### src/rtl/buf_fifo_if.sv
// Producer/consumer handshake bundle for buf_fifo; the FIFO takes the slave side.
interface buf_fifo_if #(
  parameter int WIDTH = 3,
  parameter int DEPTH = 4
) ();
  localparam int CW = $clog2(DEPTH) + 1;

  logic             in_valid;
  logic [WIDTH-1:0] in_data;
  logic             in_ready;
  logic             out_valid;
  logic [WIDTH-1:0] out_data;
  logic             out_ready;
  logic [CW-1:0]    count;
  logic             full;
  logic             empty;
  logic             afull;

  modport slave (
    input  in_valid, in_data, out_ready,
    output in_ready, out_valid, out_data, count, full, empty, afull
  );

  modport master (
    output in_valid, in_data, out_ready,
    input  in_ready, out_valid, out_data, count, full, empty, afull
  );
endinterface

### src/rtl/buf_fifo.sv
// Registered elastic FIFO with valid/ready on both sides, occupancy flags and sync flush.
// All flags decode from the registered count; no ready or data bypass paths.
module buf_fifo #(
  parameter int WIDTH    = 3,
  parameter int DEPTH    = 4,
  parameter int AF_LEVEL = DEPTH - 1
) (
  input  logic     clk_i,
  input  logic     rst_ni,
  input  logic     flush_i,
  buf_fifo_if.slave bus
);
  localparam int AW = $clog2(DEPTH);
  localparam int CW = AW + 1;
  localparam logic [CW-1:0] FULL_CNT = CW'(DEPTH);
  localparam logic [CW-1:0] AF_CNT   = CW'(AF_LEVEL);

  if ((DEPTH < 2) || (DEPTH > 64) || ((DEPTH & (DEPTH - 1)) != 0)) begin : g_bad_depth
    $fatal(1, "buf_fifo: DEPTH must be a power of 2 in 2..64");
  end
  if ((AF_LEVEL < 1) || (AF_LEVEL > DEPTH)) begin : g_bad_af
    $fatal(1, "buf_fifo: AF_LEVEL must be in 1..DEPTH");
  end
  if ((WIDTH < 1) || (WIDTH > 128)) begin : g_bad_width
    $fatal(1, "buf_fifo: WIDTH must be in 1..128");
  end

  logic [WIDTH-1:0] mem_q [DEPTH];
  logic [AW-1:0]    wp_q, wp_d;
  logic [AW-1:0]    rp_q, rp_d;
  logic [CW-1:0]    cnt_q, cnt_d;
  logic             full, empty, push, pop;

  assign full  = (cnt_q == FULL_CNT);
  assign empty = (cnt_q == '0);
  assign push  = bus.in_valid  && !full;
  assign pop   = bus.out_ready && !empty;

  always_comb begin
    wp_d  = wp_q;
    rp_d  = rp_q;
    cnt_d = cnt_q;
    if (flush_i) begin
      // flush wins over any handshake in the same cycle
      wp_d  = '0;
      rp_d  = '0;
      cnt_d = '0;
    end else begin
      if (push) wp_d = wp_q + AW'(1);
      if (pop)  rp_d = rp_q + AW'(1);
      unique case ({push, pop})
        2'b10:   cnt_d = cnt_q + CW'(1);
        2'b01:   cnt_d = cnt_q - CW'(1);
        default: cnt_d = cnt_q;
      endcase
    end
  end

  always_ff @(posedge clk_i or negedge rst_ni) begin
    if (!rst_ni) begin
      wp_q  <= '0;
      rp_q  <= '0;
      cnt_q <= '0;
    end else begin
      wp_q  <= wp_d;
      rp_q  <= rp_d;
      cnt_q <= cnt_d;
    end
  end

  // storage is deliberately unreset; head data is meaningless while empty
  always_ff @(posedge clk_i) begin
    if (push && !flush_i) mem_q[wp_q] <= bus.in_data;
  end

  assign bus.out_data  = mem_q[rp_q];
  assign bus.out_valid = !empty;
  assign bus.in_ready  = !full;
  assign bus.count     = cnt_q;
  assign bus.full      = full;
  assign bus.empty     = empty;
  assign bus.afull     = (cnt_q >= AF_CNT);
endmodule
### src/flat_wrapper.sv
// flat-port wrapper written by rule: the top's interface ports become plain ports
module buf_fifo_flat 
#(
  parameter int WIDTH    = 3,
  parameter int DEPTH    = 4,
  parameter int AF_LEVEL = DEPTH - 1
)
  (clk_i, rst_ni, flush_i, bus_in_valid, bus_in_data, bus_out_ready, bus_in_ready, bus_out_valid, bus_out_data, bus_count, bus_full, bus_empty, bus_afull);
  buf_fifo_if #(.WIDTH(WIDTH), .DEPTH(DEPTH)) bus_i ();
  input  logic clk_i;
  input  logic rst_ni;
  input  logic flush_i;
  input wire logic [$bits(bus_i.in_valid)-1:0] bus_in_valid;
  input wire logic [$bits(bus_i.in_data)-1:0] bus_in_data;
  input wire logic [$bits(bus_i.out_ready)-1:0] bus_out_ready;
  output wire logic [$bits(bus_i.in_ready)-1:0] bus_in_ready;
  output wire logic [$bits(bus_i.out_valid)-1:0] bus_out_valid;
  output wire logic [$bits(bus_i.out_data)-1:0] bus_out_data;
  output wire logic [$bits(bus_i.count)-1:0] bus_count;
  output wire logic [$bits(bus_i.full)-1:0] bus_full;
  output wire logic [$bits(bus_i.empty)-1:0] bus_empty;
  output wire logic [$bits(bus_i.afull)-1:0] bus_afull;
  assign bus_i.in_valid = bus_in_valid;
  assign bus_i.in_data = bus_in_data;
  assign bus_i.out_ready = bus_out_ready;
  assign bus_in_ready = bus_i.in_ready;
  assign bus_out_valid = bus_i.out_valid;
  assign bus_out_data = bus_i.out_data;
  assign bus_count = bus_i.count;
  assign bus_full = bus_i.full;
  assign bus_empty = bus_i.empty;
  assign bus_afull = bus_i.afull;
  buf_fifo #(.WIDTH(WIDTH), .DEPTH(DEPTH), .AF_LEVEL(AF_LEVEL)) u_core (.clk_i(clk_i), .rst_ni(rst_ni), .flush_i(flush_i), .bus(bus_i));
endmodule
### config.mk
export PLATFORM = asap7
export DESIGN_NAME = buf_fifo_flat
export DESIGN_NICKNAME = d
export VERILOG_FILES = /design/src/rtl/buf_fifo_if.sv /design/src/rtl/buf_fifo.sv /design/src/flat_wrapper.sv
export SDC_FILE = /design/constraint.sdc
export NUM_CORES = 1
export LEC_CHECK = 0
export ABC_AREA = 1
export BUFFER_PORTS_ARGS = -buffer_cell BUFx2_ASAP7_75t_R
export CORE_ASPECT_RATIO = 1.1
export CORE_MARGIN = 1
export CORE_UTILIZATION = 43
export CORNER = BC
export CTS_BUF_LIST = BUFx8_ASAP7_75t_R
export DETAILED_ROUTE_END_ITERATION = 8
export GPL_TIMING_DRIVEN = 0
export PLACE_DENSITY_LB_ADDON = 0.08
export SLEW_MARGIN = 20
export SYNTH_ARGS = -nofsm -noshare
export SYNTH_HDL_FRONTEND = slang
export SYNTH_SLANG_ARGS = --single-unit
### constraint.sdc
# times in ps, capacitances in fF
create_clock -name clk_i -period 190 [get_ports clk_i]
set_input_delay 19 -clock clk_i [delete_from_list [all_inputs] [get_ports clk_i]]
set_output_delay 19 -clock clk_i [all_outputs]
set_load 2 [all_outputs]
======== Yosys cells after proc, flatten, opt, wreduce, memory -nomap -nowiden ========
Memories as Yosys holds them, arrays and structs flattened.
Index checks and enable logic that the tools add are counted.
storage, ports and cells
  register bits after elaboration ......... 7
  latch bits .............................. 0
  memory bits (writable) .................. 12
  memory bits (read-only) ................. 0
  input port bits ......................... 8
  output and inout port bits .............. 11
  word-level logic and storage cells ...... 30
  memories ................................ 1
cells by class
  add/subtract/negate cells ............... 4
  $mul .................................... 0
  divide/modulo/power cells ............... 0
  magnitude comparators ................... 1
  equal/unequal tests ..................... 3
  shift-type cells ........................ 0
  mux-type cells .......................... 8
  bitwise operators ....................... 0
  reduce and logical (&&, ||, !) cells .... 10
memories
  name          depth  width  read ports  clocked after Yosys merged registers in  write ports  RTL line        RTL
  u_core.mem_q  4      3      1           0                                        1            buf_fifo.sv:28  logic [WIDTH-1:0] mem_q [DEPTH];
operator list
  cell                                                                    number
  2-bit 2-to-1 mux                                                        4
  3-bit one-hot mux with 2 select lines                                   1
  2-bit by 1-bit adder with 2-bit output (second input constant)          2
  2-bit nonzero test                                                      2
  3-bit by 1-bit adder with 3-bit output (second input constant)          1
  3-bit equality test (second input constant)                             1
  3-bit by 2-bit >= comparator with 1-bit output (second input constant)  1
  1-bit logical AND                                                       3
  1-bit zero test                                                         3
  3-bit zero test                                                         1
  3-bit 2-to-1 mux                                                        1
  3-bit nonzero test                                                      1
  3-bit by 1-bit subtractor with 3-bit output (second input constant)     1
  2-bit by 1-bit equality test with 1-bit output (second input constant)  1
  2-bit equality test (second input constant)                             1
  1-bit 2-to-1 mux                                                        2

======== Depth between registers and ports, before layout ========
Gate-level depths: netlist (run 1).
  word-level depth ........................ 6
  mapped depth ............................ 7
  depth with buffers taken out ............ 7

======== Least setup slack after synthesis (run 1) ========
OpenSTA, ideal clock, no wires.
  path kind ............................... register -> register
  start point ............................. reg u_core.cnt_q[0], in the netlist u_core.bus.count[0]
  end point ............................... mem u_core.mem_q[1][0]
  setup time .............................. 14.5 ps
  arrival ................................. 162.8 ps
  data required time ...................... 175.5 ps
  setup slack ............................. 12.7 ps
  stages on the path, launching flop included .. 8
  buffers on the path ..................... 1
  period minus slack after synthesis ...... 177.3 ps
  cells stage by stage .................... DFFASRHQNx1 > NAND2x2 > OAI21x1 > NOR2x2 > AND3x1 > BUFx3 > NAND2x1 > OAI21x1
on the way
  word-level cells in the longest chain between the ends .. 6
RTL lines
  element                                 RTL line        RTL
  start, declared                         buf_fifo.sv:31  logic [CW-1:0] cnt_q, cnt_d;
  start signal, assigned                  buf_fifo.sv:67  cnt_q <= cnt_d;
  3-bit equality test                     buf_fifo.sv:34  assign full = (cnt_q == FULL_CNT);
  1-bit zero test                         buf_fifo.sv:36  assign push = bus.in_valid && !full;
  1-bit logical AND                       buf_fifo.sv:36
  1-bit logical AND                       buf_fifo.sv:73  if (push && !flush_i) mem_q[wp_q] <= bus.in_data;
  1-bit 2-to-1 mux                        buf_fifo.sv:73
  1-bit 2-to-1 mux (implied by the code)  buf_fifo.sv:73
  end, declared                           buf_fifo.sv:28
Every way passes these cells.

======== Worst setup path after layout (run 1) ========
  start point ............................. reg u_core.cnt_q[1], in the netlist u_core.bus.count[1]
  end point ............................... reg u_core.wp_q[1]
on the way
  word-level cells in the longest chain between the ends .. 4
RTL lines
  element                       RTL line        RTL
  3-bit equality test           buf_fifo.sv:34
  1-bit zero test               buf_fifo.sv:36
  1-bit logical AND             buf_fifo.sv:36
  2-bit nonzero test (no line)  n/a
  end signal, assigned          buf_fifo.sv:65  wp_q <= wp_d;
  end, declared                 buf_fifo.sv:29  logic [AW-1:0] wp_q, wp_d;
Every way passes these cells.
A chain may end at the register's enable or synchronous reset.

==> results of run 1 <==
==> worst reg2reg max path, stage by stage, from the launching register on <==
cell and delay, ps:
DFFASRHQNx1 55, NAND2x2 21, OAI21x1 24, NOR2x2 18, AND3x1 21, BUFx3 19, AO21x1 15
==> placed cells by master, fill, tap and decap left out, types with 3 or more instances in the layout <==
cell         netlist  layout
NOR2x2             3       3
OAI21x1           17      17
BUFx3              2       5
NAND2x1           21      21
DFFASRHQNx1        7       7
TIEHIx1            1       7
AO21x1            15      15
OA21x2             3       3
BUFx8              0       3
NOR2x1             8       8
DFFHQNx1          12      12
AND3x1             3       3
BUFx2              1      20
INVx1             11      10
==> metrics by stage <==
stage               worst slack [ps]  power (uW)
floorplan                       12.7         535
detailed placement              2.78         612
global route                  -0.811         773
global placement                5.42         608
finish                          4.69         747
CTS                             2.49         744
==> final timing paths <==
check / to / slack (ps) / cells after the start
max: u_core.wp_q[1] / 5 / 6
min: u_core.bus.count[2] / 2 / 3
max reg2reg: u_core.wp_q[1] / 5 / 6
min reg2reg: u_core.mem_q[3][1] / 35 / 1
max in group asynchronous: u_core.bus.count[1] / 176 / 3
min in group clk_i: u_core.mem_q[1][2] / 5 / 3
==> sequential cells by signal (all words and copies together) (netlist names) <==
signal / flops
u_core.bus.count: 3
u_core.mem_q: 12
u_core.rp_q: 2
u_core.wp_q: 2
==> power by group through the flow <==
stage | registers, uW | clock network [uW] | logic (uW)
finish | 292 | 130 | 324
global route | 295 | 138 | 340
global placement | 298 | 0 | 310
floorplan | 293 | 0 | 242
CTS | 294 | 133 | 316
detailed placement | 299 | 0 | 313
==> logic make-up (layout without fill, tap and decap cells) <==
logic type             count (synthesis)  count (layout)
AO/OA/AOI/OAI                         36              36
buffers and inverters                 15              41
AND/OR/NAND/NOR                       41              41
other                                  1               7
XOR/XNOR                               2               2
flip-flops                            19              19
==> routing by layer <==
metal	global-route usage	wire length (um)	vias to the layer above
M7	0	0	-
M1	-	-	423
M5	0.0273	16	0
M4	0.0151	14	21
M2	0.112	92	519
M6	0	0	0
M3	0.0956	113	40
==> what timing repair did <==
item                       4_1_cts  5_1_grt
gates cloned                     0        0
gates resized for setup          2        1
setup buffers                    0        2
setup endpoints to repair        3        9
hold endpoints to repair         7        0
hold buffers                     2        0
==> layout make-up <==
class	count	area (sq um)
fillers	187	14.2
multi-input cells	79	8.06
flip-flops and latches	19	6.15
plain buffers	3	0.262
repair buffers	22	1.63
inverters	12	0.569
well taps	44	1.28
tie cells	7	0.306
clock buffers	3	0.525
clock inverters	1	0.0875
==> metrics.csv, run 1 <==
metric,value,unit
setup_tns,0,ps
Post-DP HPWL,196,um
RR Startpoint,u_core.bus.count[1],
Die H,8.20,um
top post-synthesis cells by area,"DFFHQNx1 (23%), DFFASRHQNx1 (18%), OAI21x1 (13%)",
Slew Limit Fails,0,
post-synthesis async set-or-reset flop share,0.368,
IO Count,19,
Mapped Avg Cell Area,0.132,sq um
XOR/XNOR share of the synthesized area,0.0213,
antenna fix cells,0,
yosys warns,1,
total of max-cap violations,0,
final wirelength,237,um
Rel. slew slack,0.831,
Least-Margin Pin Slew,54.2,ps
gr usage total,0.0507,
Worst-Skew Late Latency,34,ps
Worst VDD drop,24.0,mV
Comb power frac,0.434,
via count,1003,
CP Class,reg2reg,
leakage power,0.0104,uW
routability cong.,0.465,
Post-synth top cells,"NAND2x1 (21), OAI21x1 (17), AO21x1 (15)",
first-pass GRT wire length,405,um
Compound-Gate Fraction of Synth Area,0.247,
routed len/inst,1.25,um
DR iter-0 viols,17,
internal power,468,uW
die span in x,7.64,um
Core ar.,33.0,sq um
Max clock buf depth,2,
Final Non-Filler Cells,190,
PD cells,39500,mW/mm^2
row count,22,
Worst EP arrival,206,ps
grt total ovfl,0,
library cells used by synthesis,19,
First-pass DRT Iterations,3,
CTS Buf Count,3,
starting density of the core,0.455,
Crit. End Element,flop,
largest net degree at the start of global routing,13,
Yosys reg bits,19,
Crit path max-delay family,simple AND/OR/NAND/NOR gates,
"area leader, netlist",DFFHQNx1,
final setup vio count,0,
Cells after DPL,182,
Port Buffers,18,
Clock power frac,0.175,
slowest CP cell,DFFASRHQNx1,
# DRC,0,
Critical Path Fanout Max,7,
placed instance area,17.9,sq um
combinational family with the most area after synthesis,simple AND/OR/NAND/NOR gates,
Main synth FF type,DFFHQNx1,
Max Clock Freq,5400,MHz
"Design Area, Final",18.9,sq um
Final Hold Vio Count,0,
share of cells above drive strength 1,0.295,
post-route minimum period,185,ps
crit-path cells,"NAND2x2, OAI21x1, NOR2x2, AND3x1, BUFx3, AO21x1",
Root Driver,BUFx8,
post-synth design cell area,15.0,sq um
CTS Sinks,19,
Startpoint Class,flop,
largest stage delay on the critical path,55,ps
H-Tree Level Count,1,
area grow syn2layout,25.5,%
Final Util,0.571,
worst hold path class,in2async,
post-synthesis simple-gate area fraction,0.267,
ANT nets after route,0,
RSZ-0062 raised after global routing,yes,
area share of the largest cell type after synthesis,0.233,
vias in the first global route,941,
die area,62.7,sq um
sequential share of power,0.392,
Nets,155,
most frequent cell after synthesis,NAND2x1,
Worst Setup SP,u_core.bus.count[1],
sw power,278,uW
fin crit share,0.975,
WP data required,211,ps
register area share after synthesis,0.409,
adder-cell share of the synthesized area,0,
status,"complete, no violations",
"Buf+Inv Stages, Crit Path",1,
"CTS clk-pin slew, worst paths",12,ps
cell count after synthesis,114,
DR vias/cell,5.28,
clk_skew,1.35,ps
WHS,2.26,ps
CTS tree,done,
switching share of power,0.373,
(Power assumes the default switching activity.)
==> inputs of run 2 (changes only) <==
CORE_UTILIZATION = 55   (was 43)
CTS_BUF_LIST = not set   (was BUFx8_ASAP7_75t_R)
==> metrics.csv, run 2 (synthesized netlist as in run 1, its figures left out) <==
metric,value,unit,change
antenna fix cells,0,,unchanged
WHS,2.93,ps,+0.671 ps
# DRC,0,,unchanged
Critical Path Fanout Max,7,,unchanged
first-pass GRT wire length,433,um,+6.9%
Worst-Skew Late Latency,34,ps,about the same
Max clock buf depth,2,,unchanged
status,"complete, no violations",,
pre-CTS setup slack,2.48,ps,-0.296 ps
gr usage total,0.0654,,+0.0147
routability cong.,0.524,,+13%
via count,1014,,+1.1%
"Most flops, register",u_core.mem_q,,
PD cells,38500,mW/mm^2,-2.6%
leakage power,0.0109,uW,+4.8%
Max Clock Freq,5470,MHz,+1.4%
"most common cell after layout, fill and taps aside",BUFx2,,
DR iter-0 viols,8,,-9
clk_skew,2.62,ps,+1.27 ps
Nets,161,,+3.9%
Slew Limit Fails,0,,unchanged
post-route minimum period,183,ps,-2.61 ps
final wirelength,261,um,+10%
max reg flops,12,,unchanged
FF+latch area,6.15,sq um,unchanged
DR vias/cell,5.28,,about the same
final worst setup slack,7.30,ps,+2.61 ps
row count,20,,-9.1%
total of max-cap violations,0,,unchanged
"Design Area, Final",19.2,sq um,+1.7%
CTS Sinks,19,,unchanged
"CTS clk-pin slew, worst paths",25,ps,+12 ps
ANT nets after route,0,,unchanged
vias in the first global route,1023,,+8.7%
"commonest cells after routing, fill and taps aside","BUFx2 (24), NAND2x1 (21), OAI21x1 (17)",,
Final Non-Filler Cells,192,,+1.1%
Final Hold Vio Count,0,,unchanged
Worst EP arrival,208,ps,+2 ps
CP Class,reg2reg,,
Cells after DPL,178,,-2.2%
die span in x,6.99,um,-8.5%
RSZ-0062 raised after global routing,no,,
Post-DP HPWL,206,um,+5.4%
Die H,7.49,um,-8.8%
First-pass DRT Iterations,2,,-1
Rel. slew slack,0.864,,+0.0334
Crit. End Element,flop,,
area grow syn2layout,27.6,%,
Port Buffers,18,,unchanged
CTS tree,done,,
die area,52.3,sq um,-17%
Least-Margin Pin Slew,43.5,ps,-10.7 ps
Startpoint Class,flop,,
H-Tree Level Count,1,,unchanged
final setup vio count,0,,unchanged
grt total ovfl,0,,unchanged
placed instance area,17.8,sq um,-0.65%
fin crit share,0.962,,-0.0137
largest net degree at the start of global routing,12,,-1
starting density of the core,0.567,,+0.112
Core ar.,26.5,sq um,-20%
CTS Buf Count,3,,unchanged
Worst VDD drop,20.4,mV,-15%
share of cells above drive strength 1,0.329,,+0.0344
WP data required,215,ps,+4 ps
worst hold path class,in2reg,,
Root Driver,BUFx2,,
routed len/inst,1.36,um,+9.0%
IO Count,19,,unchanged
fillcell total,145,,-22%
setup_tns,0,ps,unchanged
area occupied by multi-input gates,8.06,sq um,unchanged
## run 2: layer usage
metal	wire (um)	vias up	share of wire	GRT usage
M7	0	-	0	0
M4	22	9	0.084	0.0253
M5	10	0	0.038	0.0355
M3	136	48	0.52	0.131
M6	0	0	0	0
M2	91	522	0.35	0.130
M1	-	435	-	-
## run 2: stage by stage
stage | power (uW) | utilization
finish | 740 | 0.724
CTS | 718 | 0.697
detailed placement | 613 | 0.670
floorplan | 535 | -
global placement | 606 | 0.670
global route | 767 | 0.724
## run 2: path summary, 6_finish.rpt
check                                     from             endpoint  slack (ps)  cells past startpoint
max                        u_core.bus.count[1]   u_core.mem_q[1][0]           7                      7
min                             bus_in_data[0]   u_core.mem_q[2][0]           3                      3
max reg2reg                u_core.bus.count[1]   u_core.mem_q[1][0]           7                      7
min reg2reg                 u_core.mem_q[2][0]   u_core.mem_q[2][0]          35                      1
max in group asynchronous               rst_ni       u_core.wp_q[1]         164                      4
min in group asynchronous               rst_ni  u_core.bus.count[2]          13                      4
## run 2: area by class of cell
cell class	instances	area share
multi-input cells	79	0.420
repair buffers	28	0.112
plain buffers	3	0.0167
tie cells	7	0.0159
inverters	12	0.0311
flip-flops and latches	19	0.320
well taps	40	0.0607
clock buffers	4	0.0235
## run 2: worst max-delay path: stages, from the launching register on
cell and delay [ps]:
DFFASRHQNx1 57, NAND2x2 22, OAI21x1 20, NOR2x2 15
AND3x1 20, BUFx3 19, NAND2x1 10, OAI21x1 6
## run 2: report_power, final
part | switching [uW] | internal [uW]
Combinational | 176 | 165
Sequential | 54.2 | 239
Clock | 48.4 | 56.9
## run 2: repair_timing
action                     4_1_cts  5_1_grt
setup buffers                    0        7
hold buffers                     3        0
hold endpoints to repair         7        0
pin swaps                        0        3
gates cloned                     0        0
setup endpoints to repair        3       12
gates resized for setup          2        4
==> inputs of run 3 (changes only) <==
--- a/config.mk
+++ b/config.mk
@@ -15,4 +15,5 @@
 export GPL_TIMING_DRIVEN = 0
 export PLACE_DENSITY_LB_ADDON = 0.08
+export SETUP_SLACK_MARGIN = 20.0
 export SLEW_MARGIN = 20
 export SYNTH_ARGS = -nofsm -noshare
--- a/constraint.sdc
+++ b/constraint.sdc
@@ -3,3 +3,3 @@
 set_input_delay 19 -clock clk_i [delete_from_list [all_inputs] [get_ports clk_i]]
 set_output_delay 19 -clock clk_i [all_outputs]
-set_load 2 [all_outputs]
+set_load 0.5 [all_outputs]
==> metrics.csv, run 3 (synthesized netlist as in run 1, its figures left out) <==
metric,value,unit,change
Final Non-Filler Cells,203,,+5.7%
largest net degree at the start of global routing,11,,-1
CTS Sinks,19,,unchanged
starting density of the core,0.567,,unchanged
Nets,172,,+6.8%
Root Driver,BUFx2,,
"most used cell, CP",AO21x1,,
Max Clock Freq,5710,MHz,+4.3%
routability cong.,0.496,,-5.4%
CTS Buf Count,3,,unchanged
internal power,497,uW,+7.9%
die span in x,6.99,um,unchanged
crit-path cells,"BUFx6f, INVx6, AO21x1, AO21x1, NAND2x1, BUFx3",,
Crit. End Element,primary output,,
first-pass GRT wire length,440,um,+1.6%
Clock power frac,0.094,,-0.048
"Most flops, register",u_core.mem_q,,
largest stage delay on the critical path,45,ps,-12 ps
"Buf+Inv Stages, Crit Path",3,,+2
total of max-cap violations,0,,unchanged
row count,20,,unchanged
"Design Area, Final",21.0,sq um,+9.1%
Rel. slew slack,0.853,,-0.0113
Worst Setup SP,u_core.rp_q[0],,
sequential share of power,0.371,,-0.025
final worst setup slack,14.8,ps,+7.51 ps
Startpoint Class,flop,,
Worst VDD drop,19.1,mV,-6.5%
ANT nets after route,0,,unchanged
setup_tns,0,ps,unchanged
# DRC,0,,unchanged
WHS,1.90,ps,-1.03 ps
clk_skew,1.43,ps,-1.19 ps
sw power,281,uW,+0.74%
Port Buffers,18,,unchanged
slowest CP cell,DFFASRHQNx1,,
Max clock buf depth,2,,unchanged
Least-Margin Pin Slew,47.1,ps,+3.60 ps
PD cells,37100,mW/mm^2,-3.6%
"most common cell after layout, fill and taps aside",BUFx2,,
IO Count,19,,unchanged
Crit path max-delay family,flip-flops,,
max reg flops,12,,unchanged
leakage power,0.0132,uW,+21%
Comb power frac,0.534,,+0.073
Critical Path Fanout Max,7,,unchanged
area grow syn2layout,39.2,%,
via count,1135,,+12%
CTS tree,done,,
worst hold path class,in2async,,
RSZ-0062 raised after global routing,yes,,
First-pass DRT Iterations,2,,unchanged
gr usage total,0.0626,,-0.00284
WP data required,171,ps,-44 ps
Core ar.,26.5,sq um,unchanged
Worst EP arrival,156,ps,-52 ps
Cells after DPL,178,,unchanged
Final Hold Vio Count,0,,unchanged
Slew Limit Fails,0,,unchanged
pre-CTS setup slack,2.82,ps,+0.340 ps
vias in the first global route,1086,,+6.2%
antenna fix cells,0,,unchanged
post-route minimum period,175,ps,-7.51 ps
CP Class,reg2out,,
RR Startpoint,u_core.bus.count[0],,
fin crit share,0.922,,-0.0395
DR iter-0 viols,8,,unchanged
DR vias/cell,5.59,,+5.9%
grt total ovfl,0,,unchanged
switching share of power,0.361,,-0.0160
"CTS clk-pin slew, worst paths",22,ps,-2 ps
routed len/inst,1.35,um,-0.35%
final wirelength,275,um,+5.4%
H-Tree Level Count,1,,unchanged
placed instance area,18.0,sq um,+0.98%
status,"complete, no violations",,
die area,52.3,sq um,unchanged
Worst-Skew Late Latency,33,ps,-2 ps
"commonest cells after routing, fill and taps aside","BUFx2 (21), BUFx3 (19), OAI21x1 (17)",,
Die H,7.49,um,unchanged
share of cells above drive strength 1,0.442,,+0.113
Post-DP HPWL,193,um,-6.6%
final setup vio count,0,,unchanged
## run 3: layer usage
metal,vias up,part of all wire,track usage,wire length (um)
M1,457,-,-,-
M2,598,0.36,0.141,100
M3,60,0.52,0.125,144
M4,20,0.062,0.0174,17
M5,0,0.047,0.0229,13
M6,0,0,0,0
M7,-,0,0,0
## run 3: timing repair
item                                   4_1_cts  5_1_grt
endpoints found under the hold margin        7        0
pin swaps                                    2       17
gates cloned                                 0        0
setup buffers                                9       10
resized for setup                            7       16
hold buffers                                 2        0
setup endpoints to repair                   19       22
## run 3: power groups by stage
stage	clock network, uW	logic [uW]	registers [uW]
after floorplan	0	220	293
after global placement	0	286	298
after detailed placement	0	289	299
after CTS	74.7	342	290
after global routing	77.3	434	293
final	73.5	416	289
## run 3: layout make-up
type	count	area [sq um]
Buffer	3	0.437
Clock buffer	4	0.292
Fill cell	127	5.58
Inverter	12	0.671
Multi-Input combinational cell	79	8.59
Sequential cell	19	6.15
Tap cell	40	1.17
Tie cell	7	0.306
Timing Repair Buffer	39	3.34
## run 3: tightest hold or removal path, delay by kind of cell
kind / cells / cell delay (ps)
buffers and inverters: 3 / 40
## run 3: worst paths after layout
kind / end / slack [ps] / cells after the start
min in group clk_i: u_core.mem_q[1][0] / 2 / 3
min: u_core.bus.count[2] / 2 / 3
min reg2reg: u_core.mem_q[1][2] / 35 / 1
max reg2reg: u_core.wp_q[1] / 17 / 6
max: bus_out_data[1] / 15 / 6
max in group asynchronous: u_core.rp_q[1] / 176 / 3
## run 3: per-stage QoR
stage,total power (uW),utilization
2_1_floorplan,513,-
3_3_place_gp,583,0.677
3_5_place_dp,588,0.677
4_1_cts,707,0.731
5_1_grt,804,0.790
6_report,778,0.790
